==> config.mk <==
export PLATFORM = asap7
export DESIGN_NAME = audio_sample_pacer
export DESIGN_NICKNAME = d
export VERILOG_FILES = /design/src/rtl/audio_sample_pacer.sv
export SDC_FILE = /design/constraint.sdc
export NUM_CORES = 1
export LEC_CHECK = 0
export ABC_AREA = 1
export BUFFER_PORTS_ARGS = -buffer_cell BUFx4_ASAP7_75t_R
export CAP_MARGIN = 20
export CORE_MARGIN = 2
export CORE_UTILIZATION = 30
export CORNER = WC
export DETAILED_ROUTE_END_ITERATION = 10
export MAX_ROUTING_LAYER = M5
export PLACE_DENSITY = 0.55
export SLEW_MARGIN = 10
export SYNTH_ARGS = -nofsm -noshare
export SYNTH_HDL_FRONTEND = slang
export SYNTH_SLANG_ARGS = --single-unit
==> constraint.sdc <==
# times in ps, capacitances in fF
create_clock -name clk -period 760 [get_ports clk]
set_input_delay 152 -clock clk [delete_from_list [all_inputs] [get_ports clk]]
set_output_delay 152 -clock clk [all_outputs]
set_load 2 [all_outputs]
==> src/rtl/audio_sample_pacer.sv <==
// 48 kHz audio sample clock from a fractional phase accumulator, with a small stereo FIFO
// that presents one sample pair per period. Optional underrun counter: AUDIO_PACER_UNDERRUN_CNT_EN.
module audio_sample_pacer #(
  parameter int unsigned CLK_HZ  = 30000000,
  parameter int unsigned RATE_HZ = 48000,
  parameter int unsigned WIDTH   = 24,
  parameter int unsigned DEPTH   = 4
) (
  input  logic             clk,
  input  logic             rst_n,
  input  logic             enable,
  input  logic             in_valid,
  output logic             in_ready,
  input  logic [WIDTH-1:0] in_left,
  input  logic [WIDTH-1:0] in_right,
  output logic             audio_clk,
  output logic [WIDTH-1:0] out_left,
  output logic [WIDTH-1:0] out_right,
  output logic [15:0]      underrun_count
);

  localparam int unsigned AW      = $clog2(DEPTH);
  localparam logic [31:0] INC     = 32'(2 * RATE_HZ);
  localparam logic [31:0] LIMIT   = 32'(CLK_HZ);
  localparam logic [AW:0] PTR_ONE = (AW + 1)'(1);

  logic [31:0]        acc;
  logic [31:0]        nxt;
  logic               half_tick;
  logic               fall;
  logic [2*WIDTH-1:0] mem [DEPTH];
  logic [2*WIDTH-1:0] head;
  logic [AW:0]        wr_ptr;
  logic [AW:0]        rd_ptr;
  logic               empty;
  logic               full;
  logic               push;
  logic               pop;

  always_comb begin
    nxt       = acc + INC;
    half_tick = (nxt >= LIMIT);
    // Only a toggle from the accumulator counts as a falling edge; disable-forced lows never pop.
    fall      = enable && half_tick && audio_clk;
    empty     = (wr_ptr == rd_ptr);
    full      = (wr_ptr[AW] != rd_ptr[AW]) && (wr_ptr[AW-1:0] == rd_ptr[AW-1:0]);
    in_ready  = rst_n && !full;
    push      = in_valid && in_ready;
    pop       = fall && !empty;
    head      = mem[rd_ptr[AW-1:0]];
  end

  // Storage has no reset so it can map onto distributed/block RAM.
  always_ff @(posedge clk) begin
    if (push) begin
      mem[wr_ptr[AW-1:0]] <= {in_left, in_right};
    end
  end

  always_ff @(posedge clk) begin
    if (!rst_n) begin
      acc       <= '0;
      audio_clk <= 1'b0;
      wr_ptr    <= '0;
      rd_ptr    <= '0;
      out_left  <= '0;
      out_right <= '0;
    end else begin
      if (enable) begin
        acc <= half_tick ? (nxt - LIMIT) : nxt;
        if (half_tick) begin
          audio_clk <= ~audio_clk;
        end
      end else begin
        acc       <= '0;
        audio_clk <= 1'b0;
      end
      if (push) begin
        wr_ptr <= wr_ptr + PTR_ONE;
      end
      if (pop) begin
        rd_ptr    <= rd_ptr + PTR_ONE;
        out_left  <= head[2*WIDTH-1:WIDTH];
        out_right <= head[WIDTH-1:0];
      end
    end
  end

`ifdef AUDIO_PACER_UNDERRUN_CNT_EN
  logic [15:0] underruns;

  always_ff @(posedge clk) begin
    if (!rst_n) begin
      underruns <= '0;
    end else if (fall && empty && (underruns != 16'hFFFF)) begin
      underruns <= underruns + 16'd1;
    end
  end

  assign underrun_count = underruns;
`else
  assign underrun_count = '0;
`endif

endmodule

# Word level (Yosys, flattened, before mapping)
# Memories as Yosys holds them, arrays and structs flattened. A register that Yosys moved wholly into a read port is not among the register bits.
# Cells that the tools add are included.
# totals
input_bits,52
word_cells,27
register_bits,39
n_memories,1
out_inout_bits,66
ram_bits,192
# classes
bitwise,1
n_reduce_logical,10
add_sub_neg,4
eq_ne,3
magnitude_cmp,1
mux,3
# memory_table
name,depth,width,read_ports,rd_ports_with_merged_regs,write_ports,line,source
mem,4,48,1,1,1,31,logic [2*WIDTH-1:0] mem [DEPTH];
# ops
cell,n
32-bit by 17-bit adder with 32-bit output (second input constant),1
32-bit by 25-bit greater-or-equal comparator with 1-bit output (second input constant),1
32-bit two-way mux,1
32-bit by 25-bit subtractor with 32-bit output (second input constant),1
3-bit by 1-bit adder with 3-bit output (second input constant),2
1-bit logical AND,6
3-bit == test,1
1-bit zero test,3
2-bit == test,1
1-bit two-way mux,2
2-bit AND reduction,1
1-bit inequality test,1
1-bit inverter,1

# Logic depth before layout (Yosys ltp)
# Gate-level depths: netlist of the first run.
# logic_depth
depth_word,7
depth_mapped,15
ltp_nobuf,14

# Least setup slack after synthesis of the first run
# OpenSTA, ideal clock, no wires.
# synth_timing
path_type,register to register
startpoint,register acc[9]
endpoint,"register out_left[10], read port of mem"
required_ps,730.1
t_arrival_ps,649.2
setup_slack_ps,81.0
path_stages_with_launch,15
path_cell_list,DFFHQNx1 NAND2x1 XOR2x2 NAND2x2 NOR2x1 NAND2x1 OAI21x1 NOR2x2 OAI21x1 AOI21x1 NOR2x2 AOI21x1 BUFx6f NAND2x1 AOI21x1
# synth_via
elab_chain_cells,5
# synth_lines
item,line,source
start: declaration,27,logic [31:0] acc;
start signal: assignment,70,acc <= half_tick ? (nxt - LIMIT) : nxt;
32-bit by 17-bit adder with 32-bit output,41,nxt = acc + INC;
32-bit by 25-bit greater-or-equal comparator with 1-bit output,42,half_tick = (nxt >= LIMIT);
1-bit logical AND (2 in series),44,fall = enable && half_tick && audio_clk;
1-bit logical AND,49,pop = fall && !empty;
end: declaration,17,"output logic [WIDTH-1:0] out_left,"
# Every way passes these cells.
# A chain may end at the register's enable or synchronous reset.

# Worst setup path in the final report of the first run
# layout_timing
startpoint,register acc[9]
endpoint,register acc[26]
# layout_via
elab_chain_cells,3
word_cells_on_any_way,4
cone_classes,add/sub: 2; order compare: 1; mux: 1
# layout_lines
item,line
32-bit by 17-bit adder with 32-bit output *,41
32-bit by 25-bit subtractor with 32-bit output / 32-bit by 25-bit greater-or-equal comparator with 1-bit output (equally long branches),"70, 42"
32-bit two-way mux *,70
# Every way passes the cells marked *; elsewhere a longest branch is shown, timed or not.

==> run metrics, run 1 <==
top cells by area, synth DFFHQNx1, NAND2x1, AOI21x1; CTS tree built; ratio of cells with drive above 1 in the final layout 0.212; CTS H-tree lvls 1; cts-stage hold buffer count 0; Die Height just under 30 um; critical path, cell by cell NAND2x1, XOR2x2, NAND2x2, NOR2x1, NAND2x1, OAI21x1, NOR2x2, OAI21x1, AOI21x1, BUFx2, BUFx2, INVx1, NAND2x1, XOR2x2, NOR2x1; clk slew on worst S/H paths between 20 and 30 ps; Starting Density 0.304; power per cell area 6320 nW/um^2; switching power total 0.000499 W; Final Hold Vio Count 0; Layout area overhead 9.02%; top-count cell post-synth DFFHQNx1; Place WS a little under 50 ps; WP buf/inv 3; smallest setup slack after layout approximately 44 ps; clock power share 0.192; clock root buffer BUFx8; final setup vio count 0; power share of the combinational group 0.432; synthesized instance count between 1000 and 1500; element type at the critical path end register; status finished, final reports clean; first-pass GRT wire length 6140 um; CP peak stage delay 110 ps; FFs w/ async S/R, synth 0; total CTS buffers 18; Most used DFF post-synth DFFHQNx1; TNS Setup 0 ps; remaining antenna violation count 0; sequential power share 0.377; # DRC 0; Max-slew headroom 0.161; Worst VDD drop roughly 7000 uV; leading cell types by count after synthesis DFFHQNx1, NAND2x1, INVx1; Clk Latency, worst-skew pair roughly 120 ps; # Max-Cap Violations 0; # rows 92; Sw Ratio 0.384; Crit path arrival time 814 ps; HPWL Detailed about 2600 um; synth unique cells 28; DR iter-0 viols about 230; vias post-DR roughly 12000; Crit Path Class register to register; I/O Buffers 101; Hold Crit Class input pin to register; vias in the first global route between 10000 and 15000; CTS Sinks approximately 270; crit share post-route 0.942; nature of the critical path startpoint register; RePlAce Congestion roughly 0.58; First-pass DRT Iterations 4; share of the synthesized area in the top cell type 0.421; largest area contributor in the netlist DFFHQNx1; Slowest-stage cell, CP DFFHQNx1; Filler Cell Count about 2800; critical path required time around 860 ps; Post-Syn Area around 190 um^2; Synth Warn # 1; Top Ports about 120; CP top delay family simple AND/OR/NAND/NOR gates; Pint 0.000797 W; RSZ-0062 raised after global routing no; Yosys reg bits ~270; Final min period ~700 ps; Final Net Count 1574; worst clock skew approximately 12 ps; sequential share of the synthesized area 0.421; total routed wirelength between 4000 and 5000 um; Inserted Diodes 0; largest net degree at the start of global routing between 50 and 60; WL/cell between 2 and 2.5 um; Avg Cell Area, Syn approximately 0.13 um^2; Worst-Margin Slew about 270 ps; CTS Buffer Depth 3; Slew Viols, Final 0; DR vias/cell between 6 and 7; Crit Path Max Fanout 5; core area 621 um^2; DIE AREA ~850 um^2; gr ovfl total 0; most used cell, CP NAND2x1; Max Freq 1.40 GHz; Die Wd ~29 um; static leakage 2490 nW; total track usage 0.0738
==> repair_timing <==
item,CTS,global route
endpoints found under the hold margin,0,0
gates resized for setup,0,1
setup endpoints to repair,0,1
setup buffers,0,1
==> area by class of cell <==
type,instances,area (um^2),area share
clock buffers,24,6.15,0.0299
tie cells,16,0.700,0.00340
clock inverters,3,0.248,0.00121
multi-input cells,899,92.3,0.449
repair buffers,133,13.4,0.0650
inverters,182,8.06,0.0392
well taps,184,5.37,0.0261
flip-flops and latches,272,79.3,0.386
==> flip-flops by register name, indices dropped and copies added, names as in the netlist <==
name       count
acc           25
audio_clk      1
mem          192
out_left      24
out_right     24
rd_ptr         3
wr_ptr         3
==> power by group through the flow <==
stage / Clock (W) / Combinational [W] / Sequential, W
after floorplan: 0 / 0.000499 / 0.000495
after global placement: 0 / 0.000557 / 0.000499
after detailed placement: 0 / 0.000559 / 0.000500
after CTS: 0.000253 / 0.000561 / 0.000489
after global routing: 0.000263 / 0.000591 / 0.000493
final: 0.000249 / 0.000560 / 0.000489
==> layout by cell type (no fill, tap or decap), types with 2 or more instances in the layout <==
master	synthesis	routed
BUFx16f	0	16
NAND2x1	195	194
TIELOx1	1	16
BUFx8	0	3
AO221x1	48	48
BUFx4	0	101
AND2x2	10	10
OR4x1	3	3
INVx4	0	2
XNOR2x2	8	8
BUFx5	0	6
INVx3	0	2
NOR3x1	2	2
OR3x1	6	6
BUFx3	6	6
OAI21x1	68	68
NAND3x1	3	3
AOI21x1	128	128
XOR2x2	27	27
BUFx2	100	19
BUFx6f	7	5
AND3x1	10	10
NAND2x2	8	9
NOR2x2	2	2
OA21x2	99	99
OR2x2	4	4
NOR2x1	126	126
DFFHQNx1	272	271
INVx1	182	179
AO21x1	149	149
==> cells by family (layout without fill, tap and decap cells) <==
kind of cell           Yosys count  in the layout  share of synthesized area
buffers and inverters          296            342                     0.0897
AND/OR/NAND/NOR                370            370                      0.177
other                            1             16                   0.000232
AO/OA/AOI/OAI                  494            494                      0.283
XOR/XNOR                        35             35                     0.0298
flip-flops                     272            272                      0.421
==> per-stage QoR <==
stage	util	hold slack [ps]	cells	total power (W)	area (um^2)
floorplan	-	94.0	1483	0.000994	189
global placement	0.320	93.2	1685	0.00106	199
detailed placement	0.320	93.3	1685	0.00106	199
CTS	0.331	70.9	1712	0.00130	205
global route	0.331	67.3	1713	0.00135	206
finish	0.331	73.5	1713	0.00130	206
==> metal layers <==
layer / routed length, um / up-vias / track usage
M7: 0 / - / -
M6: 0 / 0 / -
M5: 112 / 0 / 0.0104
M4: 314 / 93 / 0.0174
M3: 1810 / 437 / 0.109
M2: 1770 / 6593 / 0.140
M1: - / 4825 / -
==> worst paths after layout <==
kind | start | end | slack (ps) | cells past startpoint
worst max-delay path | acc[9] | acc[26] | 44 | 15
worst min-delay path | in_left[18] | mem[1][42] | 74 | 2
worst min register to register | out_left[11] | out_left[11] | 92 | 3
worst max register to register | acc[9] | acc[26] | 44 | 15
Note: power is estimated with default switching activity, not from simulation.
==> run 2: changes to the inputs <==
--- a/config.mk
+++ b/config.mk
@@ -5,7 +5,6 @@
 export SDC_FILE = /design/constraint.sdc
 export NUM_CORES = 1
 export LEC_CHECK = 0
-export ABC_AREA = 1
 export BUFFER_PORTS_ARGS = -buffer_cell BUFx4_ASAP7_75t_R
 export CAP_MARGIN = 20
 export CORE_MARGIN = 2
@@ -14,6 +13,7 @@
 export DETAILED_ROUTE_END_ITERATION = 10
 export MAX_ROUTING_LAYER = M5
 export PLACE_DENSITY = 0.55
+export SETUP_SLACK_MARGIN = 2.0
 export SLEW_MARGIN = 10
 export SYNTH_ARGS = -nofsm -noshare
 export SYNTH_HDL_FRONTEND = slang
==> run metrics, run 2 <==
CTS tree built; DIE AREA about 840 um^2; critical path required time 868 ps; Max Freq 1.42 GHz; Worst VDD drop 1360 uV; RSZ-0062 raised after global routing no; Final min period between 700 and 800 ps; Slowest-stage cell, CP OR5x1; status finished, final reports clean; synthesized instance count 1464; largest area contributor in the netlist DFFHQNx1; Worst Reg-to-Reg Cells 10; final core occ 0.320; critical path, cell by cell OR4x1, OR5x1, OR3x1, OR3x1, AO211x2, AO21x2, BUFx6f, BUFx2, AO21x1, OA211x2; Hold Crit Class input pin to register; setup slack, reg-to-reg 56 ps; Crit path arrival time 811 ps; FFs w/ async S/R, synth 0; M3 GRT Util 0.112; crit share post-route 0.926; Layout area overhead 5.48%; most used cell, CP OR3x1; Clk Latency, worst-skew pair 121 ps; Hold WS 78.0 ps; clk slew on worst S/H paths around 24 ps; Max-slew headroom 0.193; Crit Path Class register to register; most common cell after layout, fill and taps aside AO21x1; total track usage 0.0732; Final Hold Vio Count 0; Placed Instances around 1600; M2 usage 0.130; number of flip-flops in the largest register ~190; Avg Cell Area, Syn between 0.1 and 0.15 um^2; DR vias/cell roughly 7.1; core area slightly above 600 um^2; Hold Crit Depth 2; power per cell area roughly 4400 nW/um^2; hold_sp in_left[15]; share of the synthesized area in the top cell type 0.421; largest net degree at the start of global routing a little over 90; WHS Endpoint mem[1][39]; smallest setup slack after layout roughly 56 ps; I/O Buffers between 100 and 150; element type at the critical path end register; # Max-Cap Violations 0; total CTS buffers 17; first-pass GRT wire length roughly 6000 um; sequential share of the synthesized area 0.421; Post-Syn Area ~190 um^2; Inserted Diodes 0; clock root buffer BUFx8; WP buf/inv 2; worst r2r src acc[21]; Yosys reg bits between 200 and 300; cts-stage hold buffer count 0; gr ovfl total 0; synth unique cells 37; static leakage ~2700 nW; R2R Path End out_right[17]; vias in the first global route roughly 11000; CTS Sinks ~270; top cells by area, synth DFFHQNx1, AO21x1, NOR2x1; total routed wirelength 4010 um; CTS Buffer Depth 3; Crit Path Max Fanout 38; Die Wd 29.0 um; CP peak stage delay around 94 ps; TNS Setup 0 ps; DR iter-0 viols around 220; vias post-DR around 12000; Die Height just under 30 um; Most used DFF post-synth DFFHQNx1; CTS H-tree lvls 1; First-pass DRT Iterations 4; Final Non-Filler Cells between 1500 and 2000; M4 GRT Util 0.0196; post-CTS setup buffer count 0; busiest grt layer M2; Starting Density 0.304; final setup vio count 0; WL/cell 2.44 um; worst clock skew 10.6 ps; Final Net Count 1506; Top Ports roughly 120; # DRC 0; Synth Warn # 1; Place WS 65.7 ps; nature of the critical path startpoint register; RePlAce Congestion just under 0.6; leading cell types by count after synthesis AO21x1, DFFHQNx1, NOR2x1; most frequent cells in the layout AO21x1, DFFHQNx1, NOR2x1; # resized after CTS 0; remaining antenna violation count 0; top-count cell post-synth AO21x1; ratio of cells with drive above 1 in the final layout 0.305; # rows 92; Slew Viols, Final 0; CP top delay family simple AND/OR/NAND/NOR gates; Worst-Margin Slew approximately 260 ps; HPWL Detailed approximately 2500 um
run 2: cell type report:
cell class                      instances  area [um^2]
Clock buffer                           26         6.69
Clock inverter                          1        0.102
Fill cell                            2864          421
Inverter                              115         5.13
Multi-Input combinational cell        909         88.8
Sequential cell                       272         79.4
Tap cell                              184         5.37
Tie cell                               16        0.700
Timing Repair Buffer                  123         12.4
run 2: how the worst max path moves through the flow:
stage	from	endpoint	cells after the start
2_1_floorplan	acc[19]	out_left[23]	11
6_report	acc[21]	out_right[17]	10
5_1_grt	acc[8]	out_right[22]	10
4_1_cts	acc[21]	out_right[17]	10
3_5_place_dp	acc[21]	out_right[17]	10
3_3_place_gp	acc[21]	out_right[19]	10
run 2: power by group:
part	leakage [nW]	internal (W)	switching [W]
combinational	1760	0.0000877	0.0000561
clock	145	0.000144	0.000115
sequential	779	0.000434	0.0000404
total	2690	0.000666	0.000211
run 2: kinds of logic (layout without fill, tap and decap cells):
logic type | Yosys count | after routing | share of synthesized area
other | 1 | 16 | 0.000232
XOR/XNOR | 27 | 27 | 0.0230
AND/OR/NAND/NOR | 396 | 396 | 0.189
flip-flops | 272 | 272 | 0.421
buffers and inverters | 282 | 265 | 0.107
AO/OA/AOI/OAI | 486 | 486 | 0.260
run 2: routing by layer:
layer  routed length (um)  vias up
M1                      -     4738
M2                   1710     6386
M3                   1850      428
M4                    319      111
M5                    131        0
M6                      0        0
M7                      0        -
run 2: worst reg2reg max path: stages, from the launching register on:
cell	delay, ps
DFFHQNx1	88
OR4x1	75
OR5x1	95
OR3x1	64
OR3x1	63
AO211x2	43
AO21x2	47
BUFx6f	52
BUFx2	68
AO21x1	45
OA211x2	53
run 2: metrics by stage:
stage	instance area (um^2)	total power [W]
after global placement	192	0.000629
final	199	0.000880
after detailed placement	192	0.000630
after floorplan	189	0.000612
after CTS	199	0.000886
after global routing	199	0.000907
==> run 3: changes to the inputs <==
--- a/config.mk
+++ b/config.mk
@@ -5,13 +5,12 @@
 export SDC_FILE = /design/constraint.sdc
 export NUM_CORES = 1
 export LEC_CHECK = 0
-export BUFFER_PORTS_ARGS = -buffer_cell BUFx4_ASAP7_75t_R
+export BUFFER_PORTS_ARGS = -buffer_cell BUFx2_ASAP7_75t_R
 export CAP_MARGIN = 20
 export CORE_MARGIN = 2
 export CORE_UTILIZATION = 30
 export CORNER = WC
 export DETAILED_ROUTE_END_ITERATION = 10
-export MAX_ROUTING_LAYER = M5
 export PLACE_DENSITY = 0.55
 export SETUP_SLACK_MARGIN = 2.0
 export SLEW_MARGIN = 10
==> run metrics, run 3 (same netlist as run 2, synthesis figures left out) <==
HPWL Detailed 2510 um; # DRC 0; Layout area overhead 4.09%; most frequent cells in the layout AO21x1, DFFHQNx1, NOR2x1; register area a little under 80 um^2; element type at the critical path end register; I/O Buffers 101; nature of the critical path startpoint register; Worst VDD drop between 1000 and 1500 uV; vias in the first global route roughly 11000; Die Wd between 20 and 30 um; Max-slew headroom 0.160; Top Ports about 120; RePlAce Congestion 0.549; total routed wirelength roughly 4000 um; TNS Setup 0 ps; number of flip-flops in the largest register ~190; vias post-DR about 12000; DR vias/cell slightly above 7; # rows 92; Crit Path Max Fanout 31; Crit path arrival time about 800 ps; WL M2 about 1700 um; static leakage 2560 nW; power per cell area ~4500 nW/um^2; CTS H-tree lvls 1; Slew Viols, Final 0; routed wl M3 about 1800 um; Clk Latency, worst-skew pair between 100 and 150 ps; Crit Path Class register to register; critical path required time a little under 900 ps; CTS tree built; # Max-Cap Violations 0; Inserted Diodes 0; total track usage 0.0570; Final Net Count 1504; clock root buffer BUFx8; Worst-Margin Slew 269 ps; # resized after CTS 0; Die Height about 29 um; cts-stage hold buffer count 0; top layer in use M5; most common cell after layout, fill and taps aside AO21x1; DR iter-0 viols 290; RSZ-0062 raised after global routing no; CTS Sinks ~270; largest net degree at the start of global routing a little under 90; area of the multi-input gates between 80 and 90 um^2; CTS Buffer Depth 3; core area about 620 um^2; DIE AREA between 800 and 900 um^2; Overall Power between 0.0008 and 0.0009 W; Filler Cell Count ~2800; Final min period a little under 700 ps; total CTS buffers 18; Starting Density 0.304; M4 wire length about 360 um; status finished, final reports clean; First-pass DRT Iterations 4; remaining antenna violation count 0; Hold Crit Class input pin to register; clk slew on worst S/H paths about 23 ps; Final Hold Vio Count 0; crit share post-route 0.912; Max Freq 1.44 GHz; worst clock skew between 10 and 15 ps; first-pass GRT wire length 6110 um; ratio of cells with drive above 1 in the final layout 0.305; post-CTS setup buffer count 0; WL/cell between 2 and 2.5 um; gr ovfl total 0; final setup vio count 0
==> run 3: final timing paths <==
path	startpoint	end	slack, ps	cells past startpoint
setup reg to reg	acc[14]	out_right[2]	67	10
setup / recovery	acc[14]	out_right[2]	67	10
hold / removal	in_right[11]	mem[0][11]	65	2
hold reg to reg	mem[3][9]	mem[3][9]	97	2
==> run 3: area by class of cell <==
class | instances | share of cell area
sequential | 272 | 0.405
inverter | 115 | 0.0262
clock inverter | 4 | 0.00320
tap | 184 | 0.0274
multi-input combinational | 909 | 0.453
tie | 16 | 0.00357
clock buffer | 26 | 0.0339
timing repair buffer | 120 | 0.0474
==> run 3: where the power goes <==
| part | internal (W) | leakage [nW] | switching (W) | total (W) |
|---|---|---|---|---|
| clock | 0.000145 | 149 | 0.000122 | 0.000266 |
| sequential | 0.000434 | 779 | 0.0000403 | 0.000475 |
| combinational | 0.0000857 | 1630 | 0.0000562 | 0.000144 |
| total | 0.000664 | 2560 | 0.000218 | 0.000885 |
==> run 3: per-stage QoR <==
step                area, um^2  worst slack, ps  cells  utilization  hold WS (ps)
CTS                        196             72.1   1646        0.316          59.5
global route               196             48.8   1646        0.316          57.2
global placement           189             86.4   1616        0.304          95.9
finish                     196             66.7   1646        0.316          65.4
floorplan                  189              108   1479            -          94.2
detailed placement         189             80.4   1616        0.304          96.0
==> run 3: layer usage <==
| metal | up-vias | GRT usage |
|---|---|---|
| M1 | 4736 | - |
| M2 | 6423 | 0.133 |
| M3 | 489 | 0.110 |
| M4 | 106 | 0.0210 |
| M5 | 0 | 0.0136 |
| M6 | 0 | 0 |
| M7 | - | 0 |
==> run 3: worst max-delay path: stages, from the launching register on <==
cell,delay (ps)
DFFHQNx1,97
AND3x1,60
NAND3x1,75
AND3x1,78
AND2x2,47
XNOR2x2,62
AO21x2,50
BUFx6f,45
BUFx6f,51
AO21x1,42
OA211x2,52
